<file path="config.mk">
export PLATFORM = asap7
export DESIGN_NAME = mb_reset_seq_flat
export DESIGN_NICKNAME = d
export VERILOG_FILES = /design/src/rtl/mb_reset_seq_if.sv /design/src/rtl/mb_reset_seq.sv /design/src/flat_wrapper.sv
export SDC_FILE = /design/constraint.sdc
export NUM_CORES = 1
export LEC_CHECK = 0
export BUFFER_PORTS_ARGS = -buffer_cell BUFx3_ASAP7_75t_R
export CAP_MARGIN = 20
export CORE_MARGIN = 1
export CORE_UTILIZATION = 40
export CORNER = TC
export DETAILED_ROUTE_END_ITERATION = 12
export MAX_ROUTING_LAYER = M5
export SLEW_MARGIN = 20
export SYNTH_ARGS = -nofsm -noshare
export SYNTH_HDL_FRONTEND = slang
export SYNTH_SLANG_ARGS = --single-unit
</file>
<file path="constraint.sdc">
# times in ps, capacitances in fF
create_clock -name pG0 -period 315 [get_ports pG0]
set_input_delay 94.5 -clock pG0 [delete_from_list [all_inputs] [get_ports pG0]]
set_output_delay 94.5 -clock pG0 [all_outputs]
set_load 0.5 [all_outputs]
</file>
<file path="src/rtl/mb_reset_seq_if.sv">
// Pin bundle between the FTDI bridge, the push-button and the modboard mb.
// The controller takes the slave view; whatever drives the raw pins takes the master view.
interface mb_reset_seq_if;
    logic ftdi_dtr;
    logic btn_n;
    logic ftdi_txd;
    logic mb_txd;
    logic mb_rxd;
    logic ftdi_rxd;
    logic mb_rst_n;
    logic mb_led;

    modport master (
        output ftdi_dtr, btn_n, ftdi_txd, mb_txd,
        input  mb_rxd, ftdi_rxd, mb_rst_n, mb_led
    );

    modport slave (
        input  ftdi_dtr, btn_n, ftdi_txd, mb_txd,
        output mb_rxd, ftdi_rxd, mb_rst_n, mb_led
    );
endinterface

</file>
<file path="src/rtl/mb_reset_seq.sv">
// Reset and UART-gating controller for the mb: DTR/button -> minimum-width reset,
// then a boot lockout window, with the serial lines held idle while mb is in reset.
module mb_reset_seq #(
    parameter int SYNC_STAGES     = 2,
    parameter int DEBOUNCE_CYCLES = 16,
    parameter int RST_CYCLES      = 1024,
    parameter int BOOT_CYCLES     = 4096,
    parameter int CNT_W           = 16
) (
    input  logic          pG0,
    input  logic          pRST,
    mb_reset_seq_if.slave bus
);

    localparam int DB_W    = $clog2(DEBOUNCE_CYCLES + 1);
    localparam int LED_BIT = (CNT_W > 8) ? 8 : CNT_W - 1;

    localparam logic [DB_W-1:0]  DB_LAST   = DB_W'(DEBOUNCE_CYCLES - 1);
    localparam logic [CNT_W-1:0] RST_LAST  = CNT_W'(RST_CYCLES - 1);
    localparam logic [CNT_W-1:0] BOOT_LAST = CNT_W'(BOOT_CYCLES - 1);

    typedef enum logic [1:0] {
        ST_RST,
        ST_BOOT,
        ST_RUN
    } state_t;

    logic [SYNC_STAGES-1:0] dtr_sync;
    logic [SYNC_STAGES-1:0] btn_sync;
    logic                   dtr_s;
    logic                   btn_s;

    // Both raw pins idle high, so the synchronizers reset to 1 to avoid a
    // phantom DTR edge or button press right after pRST releases.
    always_ff @(posedge pG0 or negedge pRST) begin
        if (!pRST) begin
            dtr_sync <= '1;
            btn_sync <= '1;
        end else begin
            // NOTE: sequential state uses non-blocking assignments so every flop
            // samples the pre-edge value and the chain shifts one stage per clock.
            dtr_sync <= {dtr_sync[SYNC_STAGES-2:0], bus.ftdi_dtr};
            btn_sync <= {btn_sync[SYNC_STAGES-2:0], bus.btn_n};
        end
    end

    assign dtr_s = dtr_sync[SYNC_STAGES-1];
    assign btn_s = btn_sync[SYNC_STAGES-1];

    logic dtr_prev;
    logic dtr_trig;

    always_ff @(posedge pG0 or negedge pRST) begin
        if (!pRST) begin
            dtr_prev <= 1'b1;
            dtr_trig <= 1'b0;
        end else begin
            dtr_prev <= dtr_s;
            dtr_trig <= dtr_prev & ~dtr_s;
        end
    end

    logic            btn_db;
    logic [DB_W-1:0] db_cnt;

    // A sample matching the accepted level restarts the run of new-level samples.
    always_ff @(posedge pG0 or negedge pRST) begin
        if (!pRST) begin
            btn_db <= 1'b1;
            db_cnt <= '0;
        end else if (btn_s == btn_db) begin
            db_cnt <= '0;
        end else if (db_cnt == DB_LAST) begin
            btn_db <= btn_s;
            db_cnt <= '0;
        end else begin
            db_cnt <= db_cnt + DB_W'(1);
        end
    end

    logic             press;
    state_t           state;
    logic [CNT_W-1:0] cnt;
    logic [CNT_W-1:0] cnt_inc;
    logic             pass_en;
    logic             rst_n_q;
    logic             led_q;

    assign press   = ~btn_db;
    assign cnt_inc = cnt + CNT_W'(1);

    // Outputs are registered alongside the state so they change on the same edge.
    always_ff @(posedge pG0 or negedge pRST) begin
        if (!pRST) begin
            state   <= ST_RST;
            cnt     <= '0;
            pass_en <= 1'b0;
            rst_n_q <= 1'b0;
            led_q   <= 1'b0;
        end else begin
            unique case (state)
                ST_RST: begin
                    // A held button counts as a continuous retrigger.
                    if (dtr_trig || press) begin
                        cnt <= '0;
                    end else if (cnt == RST_LAST) begin
                        state   <= ST_BOOT;
                        cnt     <= '0;
                        pass_en <= 1'b1;
                        rst_n_q <= 1'b1;
                        led_q   <= 1'b0;
                    end else begin
                        cnt <= cnt_inc;
                    end
                end
                ST_BOOT: begin
                    if (press) begin
                        state   <= ST_RST;
                        cnt     <= '0;
                        pass_en <= 1'b0;
                        rst_n_q <= 1'b0;
                        led_q   <= 1'b0;
                    end else if (cnt == BOOT_LAST) begin
                        state   <= ST_RUN;
                        cnt     <= '0;
                        led_q   <= 1'b1;
                    end else begin
                        cnt   <= cnt_inc;
                        led_q <= cnt_inc[LED_BIT];
                    end
                end
                ST_RUN: begin
                    if (dtr_trig || press) begin
                        state   <= ST_RST;
                        cnt     <= '0;
                        pass_en <= 1'b0;
                        rst_n_q <= 1'b0;
                        led_q   <= 1'b0;
                    end
                end
                default: begin
                    state   <= ST_RST;
                    cnt     <= '0;
                    pass_en <= 1'b0;
                    rst_n_q <= 1'b0;
                    led_q   <= 1'b0;
                end
            endcase
        end
    end

    assign bus.mb_rxd   = pass_en ? bus.ftdi_txd : 1'b1;
    assign bus.ftdi_rxd = pass_en ? bus.mb_txd   : 1'b1;
    assign bus.mb_rst_n = rst_n_q;
    assign bus.mb_led   = led_q;

endmodule

</file>
<file path="src/flat_wrapper.sv">
// flat-port wrapper written by rule: the top's interface ports become plain ports
module mb_reset_seq_flat 
#(
    parameter int SYNC_STAGES     = 2,
    parameter int DEBOUNCE_CYCLES = 16,
    parameter int RST_CYCLES      = 1024,
    parameter int BOOT_CYCLES     = 4096,
    parameter int CNT_W           = 16
)
  (pG0, pRST, bus_ftdi_dtr, bus_btn_n, bus_ftdi_txd, bus_mb_txd, bus_mb_rxd, bus_ftdi_rxd, bus_mb_rst_n, bus_mb_led);
  mb_reset_seq_if bus_i ();
  input  logic pG0;
  input  logic pRST;
  input wire logic [$bits(bus_i.ftdi_dtr)-1:0] bus_ftdi_dtr;
  input wire logic [$bits(bus_i.btn_n)-1:0] bus_btn_n;
  input wire logic [$bits(bus_i.ftdi_txd)-1:0] bus_ftdi_txd;
  input wire logic [$bits(bus_i.mb_txd)-1:0] bus_mb_txd;
  output wire logic [$bits(bus_i.mb_rxd)-1:0] bus_mb_rxd;
  output wire logic [$bits(bus_i.ftdi_rxd)-1:0] bus_ftdi_rxd;
  output wire logic [$bits(bus_i.mb_rst_n)-1:0] bus_mb_rst_n;
  output wire logic [$bits(bus_i.mb_led)-1:0] bus_mb_led;
  assign bus_i.ftdi_dtr = bus_ftdi_dtr;
  assign bus_i.btn_n = bus_btn_n;
  assign bus_i.ftdi_txd = bus_ftdi_txd;
  assign bus_i.mb_txd = bus_mb_txd;
  assign bus_mb_rxd = bus_i.mb_rxd;
  assign bus_ftdi_rxd = bus_i.ftdi_rxd;
  assign bus_mb_rst_n = bus_i.mb_rst_n;
  assign bus_mb_led = bus_i.mb_led;
  mb_reset_seq #(.SYNC_STAGES(SYNC_STAGES), .DEBOUNCE_CYCLES(DEBOUNCE_CYCLES), .RST_CYCLES(RST_CYCLES), .BOOT_CYCLES(BOOT_CYCLES), .CNT_W(CNT_W)) u_core (.pG0(pG0), .pRST(pRST), .bus(bus_i));
endmodule
</file>
<file path="asap7_excerpts/config.mk">
# Excerpt of asap7/config.mk
# The design's config.mk overrides what is set with ?=.
export DONT_USE_CELLS          = *x1p*_ASAP7* *xp*_ASAP7*
export DONT_USE_CELLS          += SDF* ICG*
export PLACE_DENSITY ?= 0.60
export MIN_ROUTING_LAYER       ?= M2
export MIN_CLK_ROUTING_LAYER   ?= M4
export MAX_ROUTING_LAYER       ?= M7
</file>
<file path="asap7_excerpts/tech.lef">
# Excerpt of asap7/lef/asap7_tech_1x_201209.lef
LAYER M1
  TYPE ROUTING ;
  DIRECTION VERTICAL ;
  PITCH 0.036 ;
  WIDTH 0.018 ;
END M1
LAYER M2
  TYPE ROUTING ;
  DIRECTION HORIZONTAL ;
  WIDTH 0.018 ;
  PITCH 0.045 0.036 ;
END M2
LAYER M3
  TYPE ROUTING ;
  DIRECTION VERTICAL ;
  PITCH 0.036 ;
  WIDTH 0.018 ;
END M3
LAYER M4
  TYPE ROUTING ;
  DIRECTION HORIZONTAL ;
  PITCH 0.048 ;
  WIDTH 0.024 ;
END M4
LAYER M5
  TYPE ROUTING ;
  DIRECTION VERTICAL ;
  PITCH 0.048 ;
  WIDTH 0.024 ;
END M5
LAYER M6
  TYPE ROUTING ;
  DIRECTION HORIZONTAL ;
  PITCH 0.064 ;
  WIDTH 0.032 ;
END M6
LAYER M7
  TYPE ROUTING ;
  DIRECTION VERTICAL ;
  PITCH 0.064 ;
  WIDTH 0.032 ;
  TYPE ROUTING ;
  DIRECTION VERTICAL ;
END M7
# Excerpt of asap7/lef/asap7sc7p5t_28_R_1x_220121a.lef
SITE asap7sc7p5t
  CLASS CORE ;
  SIZE 0.054 BY 0.270 ;
END asap7sc7p5t
</file>
<file path="asap7_excerpts/setRC.tcl">
# Excerpt of asap7/setRC.tcl
# Resistance in kohm and capacitance in fF, per um of wire. Final timing uses extracted values instead.
set_layer_rc -layer M2 -resistance 4.62311E-02 -capacitance 1.84542E-01
set_layer_rc -layer M3 -resistance 3.63251E-02 -capacitance 1.53955E-01
set_layer_rc -layer M4 -resistance 2.03083E-02 -capacitance 1.89434E-01
set_layer_rc -layer M5 -resistance 1.93005E-02 -capacitance 1.71593E-01
set_layer_rc -layer M6 -resistance 1.18619E-02 -capacitance 1.76146E-01
set_layer_rc -layer M7 -resistance 1.25311E-02 -capacitance 1.47030E-01
set_wire_rc -signal -resistance 3.23151E-02 -capacitance 1.73323E-01
set_wire_rc -clock -resistance 5.13971E-02 -capacitance 1.44549E-01
</file>
<file path="asap7_excerpts/cells.lib">
/* Parts of the Liberty data used for synthesis and timing (excerpt, values as in the source). It
   holds, for a selection of cell families, the type with the most instances after synthesis of run
   1. Some cells of the worst setup path after synthesis of run 1 are included. Delay tables are
   given for some arcs of that path, cut to the rows and columns near its slews and loads. Of an
   arc's conditions, only those that set its delay on the path are kept. Units and nominal
   conditions, the same in each file, are given once. Other cells, attributes and tables are
   omitted. */
/* asap7/lib/NLDM/asap7sc7p5t_INVBUF_RVT_TT_nldm_220122.lib.gz */
library (asap7sc7p5t_INVBUF_RVT_TT_nldm_211120) {
  delay_model : table_lookup;
  capacitive_load_unit (1,ff);
  leakage_power_unit : "1pW";
  time_unit : "1ps";
  voltage_unit : "1V";
  input_threshold_pct_fall : 50;
  input_threshold_pct_rise : 50;
  nom_temperature : 25;
  nom_voltage : 0.7;
  output_threshold_pct_fall : 50;
  output_threshold_pct_rise : 50;
  slew_lower_threshold_pct_fall : 10;
  slew_lower_threshold_pct_rise : 10;
  slew_upper_threshold_pct_fall : 90;
  slew_upper_threshold_pct_rise : 90;
  operating_conditions (PVT_0P7V_25C) {
    process : 1;
    temperature : 25;
    voltage : 0.7;
  }
  lu_table_template (delay_template_7x7_x1) {
    variable_1 : input_net_transition;
    variable_2 : total_output_net_capacitance;
  }
  cell (BUFx6f_ASAP7_75t_R) {
    area : 0.1458;
    pin (Y) {
      direction : output;
      function : "A";
      timing () {
        related_pin : "A";
        timing_sense : positive_unate;
        timing_type : combinational;
        cell_fall (delay_template_7x7_x1) {
          index_1 ("10, 20, 40");
          index_2 ("5.76, 11.52");
          values ( \
            "19.9362, 23.7036", \
            "23.4789, 27.2467", \
            "29.6023, 33.501" \
          );
        }
      }
    }
    pin (A) {
      direction : input;
      capacitance : 1.20287;
    }
  }
  cell (INVx1_ASAP7_75t_R) {
    area : 0.04374;
    leakage_power () {
      value : 51.1588;
    }
    pin (Y) {
      direction : output;
      function : "!A";
    }
    pin (A) {
      direction : input;
      capacitance : 0.619928;
    }
  }
}
/* asap7/lib/NLDM/asap7sc7p5t_SEQ_RVT_TT_nldm_220123.lib */
library (asap7sc7p5t_SEQ_RVT_TT_nldm_220123) {
  lu_table_template (delay_template_7x7) {
    variable_1 : input_net_transition;
    variable_2 : total_output_net_capacitance;
  }
  cell (DFFASRHQNx1_ASAP7_75t_R) {
    area : 0.37908;
    leakage_power () {
      value : 288.555;
    }
    pin (QN) {
      direction : output;
      function : "IQN";
      timing () {
        related_pin : "CLK";
        timing_sense : non_unate;
        timing_type : rising_edge;
        cell_fall (delay_template_7x7) {
          index_1 ("5, 10");
          index_2 ("1.44, 2.88, 5.76");
          values ( \
            "58.133, 67.2161, 80.6453", \
            "59.8579, 68.9454, 82.3745" \
          );
        }
      }
    }
    pin (CLK) {
      direction : input;
      capacitance : 0.462899;
    }
    pin (D) {
      direction : input;
      capacitance : 0.561679;
    }
    pin (RESETN) {
      direction : input;
      capacitance : 0.73979;
    }
    pin (SETN) {
      direction : input;
      capacitance : 1.07945;
    }
    ff (IQN,IQNN) {
      clear : "!SETN";
      clocked_on : "CLK";
      next_state : "!D";
      preset : "!RESETN";
    }
  }
}
/* asap7/lib/NLDM/asap7sc7p5t_SIMPLE_RVT_TT_nldm_211120.lib.gz */
library (asap7sc7p5t_SIMPLE_RVT_TT_nldm_211120) {
  lu_table_template (delay_template_7x7_x1) {
    variable_1 : input_net_transition;
    variable_2 : total_output_net_capacitance;
  }
  cell (AND2x2_ASAP7_75t_R) {
    area : 0.08748;
    pin (Y) {
      direction : output;
      function : "(A * B)";
      timing () {
        related_pin : "B";
        timing_sense : positive_unate;
        timing_type : combinational;
        cell_rise (delay_template_7x7_x1) {
          index_1 ("5, 10");
          index_2 ("1.44, 2.88, 5.76");
          values ( \
            "19.3874, 22.9997, 29.2926", \
            "21.042, 24.6474, 30.9179" \
          );
        }
      }
    }
    pin (A) {
      direction : input;
      capacitance : 0.483326;
    }
    pin (B) {
      direction : input;
      capacitance : 0.526322;
    }
  }
  cell (AND3x1_ASAP7_75t_R) {
    area : 0.08748;
    leakage_power () {
      value : 100.76;
    }
    pin (Y) {
      direction : output;
      function : "(A * B * C)";
    }
    pin (A) {
      direction : input;
      capacitance : 0.589755;
    }
    pin (B) {
      direction : input;
      capacitance : 0.553015;
    }
    pin (C) {
      direction : input;
      capacitance : 0.55229;
    }
  }
  cell (NOR2x1_ASAP7_75t_R) {
    area : 0.08748;
    leakage_power () {
      value : 82.0628;
    }
    pin (Y) {
      direction : output;
      function : "(!A * !B)";
    }
    pin (A) {
      direction : input;
      capacitance : 1.00136;
    }
    pin (B) {
      direction : input;
      capacitance : 1.01718;
    }
  }
  cell (OR2x2_ASAP7_75t_R) {
    area : 0.08748;
    leakage_power () {
      value : 150.186;
    }
    pin (Y) {
      direction : output;
      function : "(A) + (B)";
    }
    pin (A) {
      direction : input;
      capacitance : 0.506717;
    }
    pin (B) {
      direction : input;
      capacitance : 0.520764;
    }
  }
  cell (OR4x1_ASAP7_75t_R) {
    area : 0.10206;
    pin (Y) {
      direction : output;
      function : "(A) + (B) + (C) + (D)";
      timing () {
        related_pin : "A";
        timing_sense : positive_unate;
        timing_type : combinational;
        cell_fall (delay_template_7x7_x1) {
          index_1 ("40, 80");
          index_2 ("0.72, 1.44, 2.88");
          values ( \
            "40.6072, 44.657, 51.1899", \
            "49.3428, 53.5045, 60.4767" \
          );
        }
      }
    }
    pin (A) {
      direction : input;
      capacitance : 0.596175;
    }
    pin (B) {
      direction : input;
      capacitance : 0.551855;
    }
    pin (C) {
      direction : input;
      capacitance : 0.547777;
    }
    pin (D) {
      direction : input;
      capacitance : 0.567232;
    }
  }
  cell (OR5x1_ASAP7_75t_R) {
    area : 0.11664;
    pin (Y) {
      direction : output;
      function : "(A) + (B) + (C) + (D) + (E)";
      timing () {
        related_pin : "E";
        timing_sense : positive_unate;
        timing_type : combinational;
        cell_fall (delay_template_7x7_x1) {
          index_1 ("10, 20");
          index_2 ("1.44, 2.88");
          values ( \
            "51.051, 58.3369", \
            "52.9409, 60.2208" \
          );
        }
      }
    }
    pin (A) {
      direction : input;
      capacitance : 0.516661;
    }
    pin (B) {
      direction : input;
      capacitance : 0.469667;
    }
    pin (C) {
      direction : input;
      capacitance : 0.468006;
    }
    pin (D) {
      direction : input;
      capacitance : 0.468636;
    }
    pin (E) {
      direction : input;
      capacitance : 0.505944;
    }
  }
  cell (XOR2x2_ASAP7_75t_R) {
    area : 0.16038;
    pin (Y) {
      direction : output;
      function : "(A * !B) + (!A * B)";
      timing () {
        related_pin : "B";
        timing_sense : negative_unate;
        timing_type : combinational;
        when : "A";
        cell_rise (delay_template_7x7_x1) {
          index_1 ("20, 40");
          index_2 ("1.44, 2.88");
          values ( \
            "37.7394, 41.5295", \
            "43.6157, 47.4716" \
          );
        }
      }
    }
    pin (A) {
      direction : input;
      capacitance : 0.920837;
    }
    pin (B) {
      direction : input;
      capacitance : 0.972031;
    }
  }
}
</file>
; After elaboration in Yosys (flattened, before gate mapping)
; Index checks and enable logic that the tools add are counted.
; Widths: inputs -> output; s select.
[op_classes]
n_addsub = 2
n_eq_ne = 11
n_mux = 26
bitwise_logic = 4
reduce_logical = 6
[op_table]
columns = op, n
row1 = $mux 16, 5
row2 = $pmux 16 s3, 1
row3 = $add 16x1->16 const B, 1
row4 = $eq 16x10->1 const B, 1
row5 = $eq 16x12->1 const B, 1
row6 = $mux 1, 10
row7 = $mux 2, 5
row8 = $mux 5, 2
row9 = $reduce_and 4->1, 2
row10 = $pmux 1 s3, 2
row11 = $pmux 2 s3, 1
row12 = $add 5x1->5 const B, 1
row13 = $eq 5x4->1 const B, 1
row14 = $ne 2x1->1 const B, 2
row15 = $ne 2x2->1 const B, 2
row16 = $ne 3x3->1 const B, 1
row17 = $not 1->1, 3
row18 = $reduce_and 3->1, 1
row19 = $eq 2x1->1 const B, 1
row20 = $eq 2x2->1 const B, 1
row21 = $logic_not 2->1, 1
row22 = $reduce_and 2->1, 1
row23 = $and 1x1->1, 1
row24 = $eq 1x1->1, 1
row25 = $logic_or 1x1->1, 1
[totals]
register_bits = 32
in_bits = 6
out_inout_bits = 4
wordCells = 59

; Logic depth before layout (Yosys ltp)
; Gate-level depths: netlist of run 1.
[depth]
ltp_word = 4
ltp_mapped = 6
ltp_nobuf = 5

; Worst setup path before layout of run 1
; Ideal clock, no wire load.
[synth_path]
path_type = register to register
from = register u_core.cnt[0]
to = register u_core.cnt[15]
setup_ps = 18.7
t_arrival_ps = 295.0
required_time_ps = 296.3
path_slack_ps = 1.3
stages_incl_launch_ff = 7
n_path_buf = 1
synth_period_minus_slack_ps = 313.7
path_cell_list = DFFASRHQNx1 > OR4x1 > BUFx6f > OR5x1 > OR5x1 > XOR2x2 > AND2x2
[synth_between]
elab_chain_len = 4
elab_cells_between_ends = 8
cone_classes = 1 x add/sub / 2 x eq/ne / 5 x mux
[synth_rtl]
columns = element, line
row1 = from (decl), mb_reset_seq.sv:83  ; logic [CNT_W-1:0] cnt;
row2 = from (signal assigned), mb_reset_seq.sv:113  ; cnt <= cnt_inc;
row3 = from (signal assigned), mb_reset_seq.sv:128  ; cnt <= cnt_inc;
row4 = $add 16x1->16 (tied with other cells), mb_reset_seq.sv:90  ; assign cnt_inc = cnt + CNT_W'(1);
row5 = "$mux 16, on equally long branches", "mb_reset_seq.sv:123, mb_reset_seq.sv:106"
row6 = "$mux 16, on equally long branches", "mb_reset_seq.sv:117, mb_reset_seq.sv:104"
row7 = $pmux 16 s3 (*), mb_reset_seq.sv:101  ; unique case (state)
; Mark *: on every way between the ends. The rest lies on a longest branch, timed or not.
; A chain may end at the register's enable or synchronous reset.

; Final worst setup path of run 1
[layout_path]
from = register u_core.cnt[11]
to = register u_core.cnt[15]
; The elaborated chain is that of the path after synthesis.

; Cells and area after synthesis of run 1, for the excerpt's cell types
[synth_cell_usage]
columns = lib_cell, n, area_um2
row1 = DFFASRHQNx1, 32, 12.131
row2 = INVx1, 19, 0.831
row3 = AND3x1, 13, 1.137
row4 = AND2x2, 11, 0.962
row5 = NOR2x1, 10, 0.875
row6 = OR2x2, 7, 0.612
row7 = OR4x1, 5, 0.510
row8 = XOR2x2, 4, 0.642
row9 = OR5x1, 2, 0.233
row10 = BUFx6f, 1, 0.146
row11 = other types (17), 49, 5.628
row12 = all cells, 153, 23.707

; Worst setup path after synthesis of run 1, arc by arc
; Ideal clock, no wire load.
[synth_launch]
path_type = register to register
launch_clk_at_ps = 0.0
[synth_path_arcs]
columns = lib_cell, arc, edges, input_transition_ps, output_load_fF, arc_delay_ps, out_arrival_ps
row1 = DFFASRHQNx1, CLK -> QN, rise -> fall, 0.0, 4.10, 71.2, 71.2
row2 = OR4x1, A -> Y, fall -> fall, 45.9, 1.20, 44.6, 115.8
row3 = BUFx6f, A -> Y, fall -> fall, 17.9, 6.40, 23.2, 138.9
row4 = OR5x1, D -> Y, fall -> fall, 12.1, 1.07, 48.5, 187.4
row5 = OR5x1, E -> Y, fall -> fall, 19.0, 1.51, 53.1, 240.5
row6 = XOR2x2, B -> Y, fall -> rise, 22.3, 0.53, 36.0, 276.5
row7 = AND2x2, B -> Y, rise -> rise, 8.9, 0.56, 18.5, 295.0
[synth_capture]
t_arrival_ps = 295.0
required_time_ps = 296.3
path_slack_ps = 1.3

==> results of run 1 <==
## cells by family (layout without fill, tap and decap cells)
group,Yosys count,in the layout
DFF,32,32
AOI/OAI and AO/OA,28,28
xor gates and xnor gates,8,8
and+or+nand+nor,63,63
other,1,32
buffers and inverters,21,50
## worst register-to-register path: stages, from the launching register on
cell         delay, ps
DFFASRHQNx1         69
OR4x1               50
OR5x1               53
OR5x1               55
XOR2x2              37
AND2x2              19
## flip-flops by register name, summed over array words and instances, names as in the netlist
register and flops:
u_core.db_cnt 5, u_core.btn_sync 2, u_core.bus.mb_led 1, u_core.state 2, u_core.btn_db 1, u_core.cnt 16
u_core.dtr_sync 2, u_core.dtr_trig 1, u_core.pass_en 1, u_core.dtr_prev 1
## how the worst min path moves through the flow
stage / startpoint / endpoint / depth (start not counted)
floorplan: u_core.btn_sync[0] / u_core.btn_sync[1] / 1
global placement: u_core.btn_sync[0] / u_core.btn_sync[1] / 1
detailed placement: u_core.dtr_sync[0] / u_core.dtr_sync[1] / 1
CTS: bus_ftdi_dtr / u_core.dtr_sync[0] / 1
global route: bus_btn_n / u_core.btn_sync[0] / 1
finish: bus_btn_n / u_core.btn_sync[0] / 1
## power by group
part	internal, µW	switching, µW
clock	33.7	41.0
combinational	3.34	6.48
sequential	73.0	1.69
## cell type report
class | count | area (µm²)
fillers | 308 | 28.8
flip-flops and latches | 32 | 12.1
multi-input cells | 99 | 10.5
repair buffers | 23 | 2.01
well taps | 56 | 1.63
tie cells | 32 | 1.40
inverters | 19 | 0.831
clock buffers | 7 | 0.642
clock inverters | 1 | 0.0729
## placed cells by master, fill, tap and decap left out, types with 5 or more instances in the layout
cell,netlist,final
OR2x2,7,7
OA211x2,5,5
OAI21x1,5,5
BUFx2,1,6
BUFx3,0,23
OR4x1,5,5
NOR2x1,10,10
AO21x1,6,6
AND3x1,13,13
TIEHIx1,1,32
AND2x2,11,11
DFFASRHQNx1,32,32
INVx1,19,19
## cell usage after synthesis (all sizes together) (3+ instances only)
cell,count
DFFASRHQN,32
XNOR2,4
OAI21,5
AND3,13
OR4,5
NAND2,4
OA211,5
NOR2,10
XOR2,4
AO22,3
INV,19
OR2,7
AO21,6
AO221,4
AND2,11
OR3,5
## routing by layer
metal | vias up | routed length [µm]
M7 | - | 0
M6 | 0 | 0
M5 | 0 | 10
M4 | 10 | 24
M3 | 61 | 194
M2 | 905 | 163
M1 | 610 | -
## metrics by stage
stage	instance area [µm²]	worst slack [ps]	power, µW	instances	hold WS (ps)
final	29.2	16.9	159	269	37.5
after global routing	29.2	11.7	165	269	32.7
after CTS	29.2	16.4	161	269	36.3
after detailed placement	28.5	22.5	87.0	261	47.6
after global placement	28.5	25.3	86.8	261	46.9
after floorplan	25.1	1.29	82.7	184	46.6
==> flow_summary.yaml, run 1 <==
clock_tree:
  insertion_delay_ps: 51
  cts_tree: "done"
  clock_path_buffers: 2
  numCtsBuffers: 5
  htreeDepth: 2
  postCtsSetupBuffers: 0
  cts_root_buffer: "BUFx2"
  cts-resized-gates: 0
  clk_pin_slew_ps: 30
  cts.sinks: 32
  holdBufCountCts: 0
sta:
  rsz0062_at_grt: "false"
  tightest_slew_ps: 103
  fin_crit_sh_pct: 94.6
  maxSlewHeadroom_pct: 67.7
  setup_viol: 0
  min_period_ps: 298
  hold_viol: 0
  finalClockSkew_ps: 4.12
  tns_ps: 0
  slew_viol_final: 0
  clock.fmax_mhz: 3350
setup_path:
  critPathSlowestCell: "DFFASRHQNx1"
  cp_top_family: "simple AND/OR/NAND/NOR gates"
  crit_required_ps: 351
  cp_num_buf_inv: 0
  cpPeakStageDelay_ps: 69
  crit_chain: "OR4x1, OR5x1, OR5x1, XOR2x2, AND2x2"
  r2r_end: "u_core.cnt[15]"
  path_class: "reg -> reg"
  start_kind: "flip-flop"
  end_kind: "flip-flop"
  crit_top_cell: "OR5x1"
  cp.arrival_ps: 334
  crit_end: "u_core.cnt[15]"
  crit_cells: 5
  worstSetupStartpoint: "u_core.cnt[11]"
  crit_fanout: 3
  r2r_setup_slack_ps: 17
  r2r_cells: 5
  r2r-start: "u_core.cnt[11]"
synthesis:
  ys.warnings.count: 1
  yosys.area.top_type: "DFFASRHQNx1"
  yosysSeqAreaShare_pct: 51.2
  synthCells: 153
  synthSimpleGateAreaFrac_pct: 25.2
  synth-main-ff-cell: "DFFASRHQNx1"
  syn_area_per_cell_um2: 0.155
  synth_top_area_share_pct: 51.2
  synth_comb_area_leader: "simple AND/OR/NAND/NOR gates"
  ys_seq_elements: 32
  synth_compound_area_share_pct: 13.6
  synth_area_um2: 23.7
  ys_types: 27
  yosys-top-cells-area: "DFFASRHQNx1 51%, AND3x1 4.8%, AND2x2 4.1%"
  synth_xor_area_share_pct: 5.41
  synthAdderAreaFrac_pct: 0
  synth-async-reset-ratio_pct: 100
job:
  maxCapViolCount: 0
die:
  die_x_um: 9.70
  core_area_um2: 58.0
  ioPinCount: 10
  design.die.area_um2: 94.1
  fp-row-count: 28
  die_y_um: 9.70
  start_util_pct: 40.9
drt:
  via_count: 1586
  drc: 0
  wl_per_cell_um: 1.46
  wl_um: 392
  drt_iter0_markers: 69
  routed_via_density: 5.90
  postRouteAntennaNets: 0
  dr.pass1.iters: 3
global_routing:
  grt_pass1_wl_um: 665
  grt.m2_usage_pct: 11.6
  grt_max_degree: 33
  use_m3_pct: 10.7
  gr-total-overflow: 0
  grt_pass1_vias: 1539
  top_usage_layer: "M2"
  grt_use_total_pct: 7.02
  use_m4_pct: 2.02
power_and_ir_drop:
  ir_worst_vdd_uv: 1250
  powerDensity_nw_per_um2: 5460
  p_leak_uw: 0.0220
min_path:
  hold_class: "in -> reg"
placed_design:
  io_buffers: 9
  place_hpwl_um: 287
  finalWeightedCongestion: 0.588
cells_and_area:
  drive_gt1_share_pct: 30.5
  diodes: 0
  area_growth_pct: 23.2
  finalNetCount: 218
  final_util_pct: 50.4
status:
  status: "completed"
No activity file was read; power rests on OpenSTA's default activity.
==> run 2: changes to the inputs <==
--- a/config.mk
+++ b/config.mk
@@ -5,6 +5,7 @@
 export SDC_FILE = /design/constraint.sdc
 export NUM_CORES = 1
 export LEC_CHECK = 0
+export ABC_AREA = 1
 export BUFFER_PORTS_ARGS = -buffer_cell BUFx3_ASAP7_75t_R
 export CAP_MARGIN = 20
 export CORE_MARGIN = 1
==> flow_summary.yaml, run 2 <==
setup_path:
  r2r-start: "u_core.cnt[0]"
  path_class: "reg -> reg"
  r2r_cells: 7
  r2r_setup_slack_ps: 41
  end_kind: "flip-flop"
  r2r_end: "u_core.cnt[4]"
  cp.arrival_ps: 308
  crit_required_ps: 348
  start_kind: "flip-flop"
  crit_fanout: 16
cells_and_area:
  seq_area_um2: 12.1
  largestRegisters: "u_core.cnt: 16 flops, u_core.db_cnt: 5 flops"
  final_cell_area_um2: 31.1
  top_register: "u_core.cnt"
  final_util_pct: 49.0
  diodes: 0
  largest_reg_flops: 16
  drive_gt1_share_pct: 24.2
  area_growth_pct: 17.0
  num-fill-cells: 343
  multi_input_area_um2: 12.9
  final_cells: 281
  finalNetCount: 228
  final_cell_mix: "32 x DFFASRHQNx1, 32 x TIEHIx1, 25 x INVx1"
global_routing:
  grt_max_degree: 33
  gr-total-overflow: 0
  grt_pass1_vias: 1433
  grt_use_total_pct: 6.45
  grt_pass1_wl_um: 630
drt:
  drt_iter0_markers: 28
  routed_via_density: 5.30
  postRouteAntennaNets: 0
  routed.top_layer: "M5"
  wl_m3_um: 180
  via_count: 1488
  dr.pass1.iters: 2
  wl_m2_um: 149
  drc: 0
  m4_length_um: 19
  wl_per_cell_um: 1.27
  wl_um: 357
clock_tree:
  cts-resized-gates: 0
  cts_tree: "done"
  cts.sinks: 32
  numCtsBuffers: 5
  clk_pin_slew_ps: 33
  htreeDepth: 2
  clock_path_buffers: 2
  cts_root_buffer: "BUFx2"
  holdBufCountCts: 0
  postCtsSetupBuffers: 0
  insertion_delay_ps: 52
sta:
  clock.fmax_mhz: 3640
  min_period_ps: 274
  finalClockSkew_ps: 4.71
  setup_viol: 0
  tightest_slew_ps: 103
  hold_viol: 0
  slew_viol_final: 0
  maxSlewHeadroom_pct: 67.8
  rsz0062_at_grt: "false"
  tns_ps: 0
  fin_crit_sh_pct: 87.1
power_and_ir_drop:
  p_leak_uw: 0.0216
  ir_worst_vdd_uv: 2100
  powerDensity_nw_per_um2: 5580
min_path:
  hold_class: "in -> reg"
  hold_depth: 1
  hp-start: "bus_ftdi_dtr"
  min_to: "u_core.dtr_sync[0]"
synthesis:
  yosys-top-cells-area: "DFFASRHQNx1 46%, NAND2x1 7.6%, XOR2x2 7.3%"
  ys_types: 23
  synthCells: 176
  ys_seq_elements: 32
  syn_area_per_cell_um2: 0.151
  synth_area_um2: 26.5
  synth-main-ff-cell: "DFFASRHQNx1"
  synth-async-reset-ratio_pct: 100
  synth_top_area_share_pct: 45.7
  yosysSeqAreaShare_pct: 45.7
  yosys.area.top_type: "DFFASRHQNx1"
  ys.warnings.count: 1
  synth.most_common_cell: "DFFASRHQNx1"
  yosys-top-cells-count: "32 x DFFASRHQNx1, 25 x INVx1, 23 x NAND2x1"
die:
  start_util_pct: 41.8
  design.die.area_um2: 103
  core_area_um2: 63.4
  fp-row-count: 29
  die_x_um: 10.1
  die_y_um: 10.1
  ioPinCount: 10
status:
  status: "completed"
job:
  maxCapViolCount: 0
placed_design:
  place_hpwl_um: 264
  placed_area_um2: 30.2
  io_buffers: 9
  dp.cells: 273
  finalWeightedCongestion: 0.543
==> run 2: cell types whose count changed in the layout (fill, tap and decap cells not counted), sizes merged, moves of 7 or more <==
cell / before / now
AND3: 13 / 5
AOI21: 2 / 14
BUF: 30 / 17
INV: 20 / 27
NAND2: 4 / 25
NOR2: 10 / 20
OAI21: 5 / 12
XOR2: 4 / 12
==> run 2: worst max-delay path by stage <==
| stage | start | depth (start not counted) | endpoint |
|---|---|---|---|
| after global routing | u_core.cnt[2] | 7 | u_core.cnt[15] |
| final | u_core.cnt[0] | 7 | u_core.cnt[4] |
| after global placement | u_core.cnt[0] | 7 | u_core.cnt[0] |
| after CTS | u_core.cnt[0] | 7 | u_core.cnt[13] |
| after floorplan | u_core.cnt[0] | 8 | u_core.cnt[0] |
| after detailed placement | u_core.cnt[0] | 7 | u_core.cnt[15] |
==> run 2: cell type report <==
cell class / instances / area share [%]
well taps: 58 / 5.45
clock buffers: 7 / 2.49
repair buffers: 10 / 3.00
inverters: 26 / 3.76
clock inverters: 1 / 0.329
flip-flops and latches: 32 / 39.1
multi-input cells: 115 / 41.4
tie cells: 32 / 4.51
==> run 2: through the flow <==
stage / power, µW / hold WS [ps] / setup slack (ps)
CTS: 175 / 33.1 / 37.7
floorplan: 82.4 / 46.6 / 53.0
global route: 180 / 28.7 / 30.0
finish: 173 / 35.7 / 40.6
detailed placement: 86.7 / 47.4 / 41.2
global placement: 86.5 / 46.7 / 43.0
==> run 2: layer usage <==
layer	track usage [%]	up-vias
M1	-	603
M2	10.7	838
M3	9.91	38
M4	1.95	9
M5	1.61	0
M6	-	0
M7	-	-
==> run 2: cells by family after synthesis <==
family          Yosys count  share of synthesized area (%)
simple gates             70                           26.8
xor+xnor                 13                           7.86
buf+inv                  28                           5.66
flops                    32                           45.7
other cells               1                          0.165
compound gates           32                           13.8
==> run 2: critical path, stage by stage (launching register included) <==
cell and delay, ps:
DFFASRHQNx1 80, NOR2x2 28, AND2x4 28, NAND2x2 14, NOR2x2 14, AOI21x1 22, NOR2x2 44, AOI21x1 21
==> run 2: power breakdown <==
group	switching [µW]	internal (µW)
Combinational	6.90	2.91
Sequential	1.37	72.9
Clock	44.6	44.7
==> run 3: changes to the inputs <==
--- a/config.mk
+++ b/config.mk
@@ -9,10 +9,11 @@
 export BUFFER_PORTS_ARGS = -buffer_cell BUFx3_ASAP7_75t_R
 export CAP_MARGIN = 20
 export CORE_MARGIN = 1
-export CORE_UTILIZATION = 40
+export CORE_UTILIZATION = 55
 export CORNER = TC
 export DETAILED_ROUTE_END_ITERATION = 12
 export MAX_ROUTING_LAYER = M5
+export PLACE_DENSITY = 0.78
 export SLEW_MARGIN = 20
 export SYNTH_ARGS = -nofsm -noshare
 export SYNTH_HDL_FRONTEND = slang
==> constraint.sdc (replaced) <==
# times in ps, capacitances in fF
create_clock -name pG0 -period 220 [get_ports pG0]
set_input_delay 66 -clock pG0 [delete_from_list [all_inputs] [get_ports pG0]]
set_output_delay 66 -clock pG0 [all_outputs]
set_load 0.5 [all_outputs]
==> flow_summary.yaml, run 3 (synthesis gave the netlist of run 2 again) <==
setup_path:
  cp.arrival_ps: 284
  crit_chain: "NOR2x2, AND2x4, NAND2x2, NOR2x2, AOI21x1, NOR2x2, BUFx6f, OAI21x1"
  r2r-start: "u_core.cnt[1]"
  crit_top_cell: "NOR2x2"
  cp_top_family: "simple AND/OR/NAND/NOR gates"
  end_kind: "flip-flop"
  crit_required_ps: 255
  critPathSlowestCell: "DFFASRHQNx1"
  crit_fanout: 8
  r2r_cells: 8
  cpPeakStageDelay_ps: 74
  path_class: "reg -> reg"
  cp_num_buf_inv: 1
  r2r_end: "u_core.cnt[13]"
  start_kind: "flip-flop"
  r2r_setup_slack_ps: -28
min_path:
  min_to: "u_core.dtr_sync[0]"
  hp-start: "bus_ftdi_dtr"
  hold_depth: 1
  hold_class: "in -> reg"
power_and_ir_drop:
  powerDensity_nw_per_um2: 6230
  ir_worst_vdd_uv: 1970
  p_leak_uw: 0.0321
die:
  fp-row-count: 25
  start_util_pct: 56.9
  design.die.area_um2: 80.0
  die_y_um: 8.95
  die_x_um: 8.95
  ioPinCount: 10
  core_area_um2: 46.7
clock_tree:
  cts_tree: "done"
  clock_path_buffers: 2
  clk_pin_slew_ps: 35
  insertion_delay_ps: 54
  cts_root_buffer: "BUFx2"
  numCtsBuffers: 5
  htreeDepth: 2
  holdBufCountCts: 0
  cts.sinks: 32
sta:
  slew_viol_final: 0
  clock.fmax_mhz: 4030
  fin_crit_sh_pct: 113
  finalClockSkew_ps: 5.46
  tightest_slew_ps: 106
  setup_viol: 23
  hold_viol: 0
  min_period_ps: 248
  final.setup.worst_slack_ps: -28.3
  rsz0062_at_grt: "true"
  maxSlewHeadroom_pct: 67.0
global_routing:
  use_m4_pct: 2.68
  grt.m2_usage_pct: 14.2
  grt_pass1_wl_um: 729
  gr-total-overflow: 0
  grt_use_total_pct: 9.68
  grt_max_degree: 33
  top_usage_layer: "M3"
  use_m3_pct: 16.8
  grt_pass1_vias: 1696
cells_and_area:
  final_util_pct: 75.6
  area_growth_pct: 33.0
  num-fill-cells: 223
  top_register: "u_core.cnt"
  diodes: 0
  largestRegisters: "u_core.cnt: 16 flops, u_core.db_cnt: 5 flops"
  multi_input_area_um2: 13.2
  final_cell_area_um2: 35.3
  final_cell_mix: "52 x BUFx3, 32 x DFFASRHQNx1, 32 x TIEHIx1"
  finalNetCount: 275
  seq_area_um2: 12.1
  final_common_cell: "BUFx3"
  drive_gt1_share_pct: 39.3
  largest_reg_flops: 16
drt:
  via_count: 1714
  drt_iter0_markers: 6
  routed_via_density: 5.36
  drc: 0
  wl_per_cell_um: 1.34
  wl_um: 430
  postRouteAntennaNets: 0
  dr.pass1.iters: 3
status:
  status: "finished with violations"
  violations: "setup timing"
placed_design:
  placed_area_um2: 33.8
  finalWeightedCongestion: 0.536
  io_buffers: 9
  place_hpwl_um: 321
job:
  maxCapViolCount: 0
==> run 3: changes by cell type in the layout (fill, tap and decap cells not counted), moves of 2 or more <==
cell | previous run | this run
BUFx10 | 2 | 0
BUFx3 | 9 | 52
BUFx6f | 1 | 5
INVx4 | 0 | 3
NOR2x1 | 15 | 13
NOR2x2 | 5 | 7
==> run 3: worst reg2reg max path: stages, from the launching register on <==
cell         delay, ps
DFFASRHQNx1         74
NOR2x2              25
AND2x4              26
NAND2x2             12
NOR2x2              12
AOI21x1             20
NOR2x2              19
BUFx6f              25
OAI21x1             16
==> run 3: repair_timing <==
item | in CTS | in global routing
setup buffers | 5 | 2
gates resized for setup | 0 | 3
pin swaps | 12 | 16
endpoints found under the hold margin | 0 | 0
setup endpoints to repair | 23 | 24
==> run 3: routing by layer <==
metal	routed length, µm	vias to the layer above	part of all wire (%)
M6	0	0	0
M4	34	7	7.9
M2	152	939	35
M3	236	72	55
M5	7	0	1.6
M1	-	696	-
M7	0	-	0
==> run 3: layout make-up <==
class	instances	area share [%]
tie	32	3.97
clock buffer	5	1.03
clock inverter	3	0.785
inverter	26	3.39
tap	50	4.13
timing repair buffer	57	15.0
multi-input combinational	115	37.4
sequential	32	34.4
==> run 3: power by group <==
| part | switching [µW] | internal [µW] |
|---|---|---|
| Combinational | 10.3 | 4.77 |
| Sequential | 1.88 | 104 |
| Clock | 68.3 | 30.5 |
| Total | 80.5 | 139 |
==> run 3: worst max path at each step <==
stage | startpoint | endpoint | cells past startpoint
5_1_grt | u_core.cnt[0] | u_core.cnt[13] | 8
3_3_place_gp | u_core.cnt[5] | u_core.cnt[13] | 7
2_1_floorplan | u_core.cnt[0] | u_core.cnt[0] | 8
4_1_cts | u_core.cnt[1] | u_core.cnt[13] | 8
6_report | u_core.cnt[1] | u_core.cnt[13] | 8
3_5_place_dp | u_core.cnt[1] | u_core.cnt[13] | 7
==> run 3: stage by stage <==
stage | instances | power (µW) | setup TNS (ps) | hold slack [ps] | setup WS, ps
CTS | 318 | 220 | -499 | 3.86 | -25.8
global route | 320 | 226 | -668 | 1.32 | -33.8
detailed placement | 305 | 125 | -423 | 47.7 | -25.3
finish | 320 | 220 | -513 | 4.70 | -28.3
floorplan | 207 | 118 | -560 | 39.3 | -38.1
global placement | 305 | 124 | -300 | 47.1 | -17.7
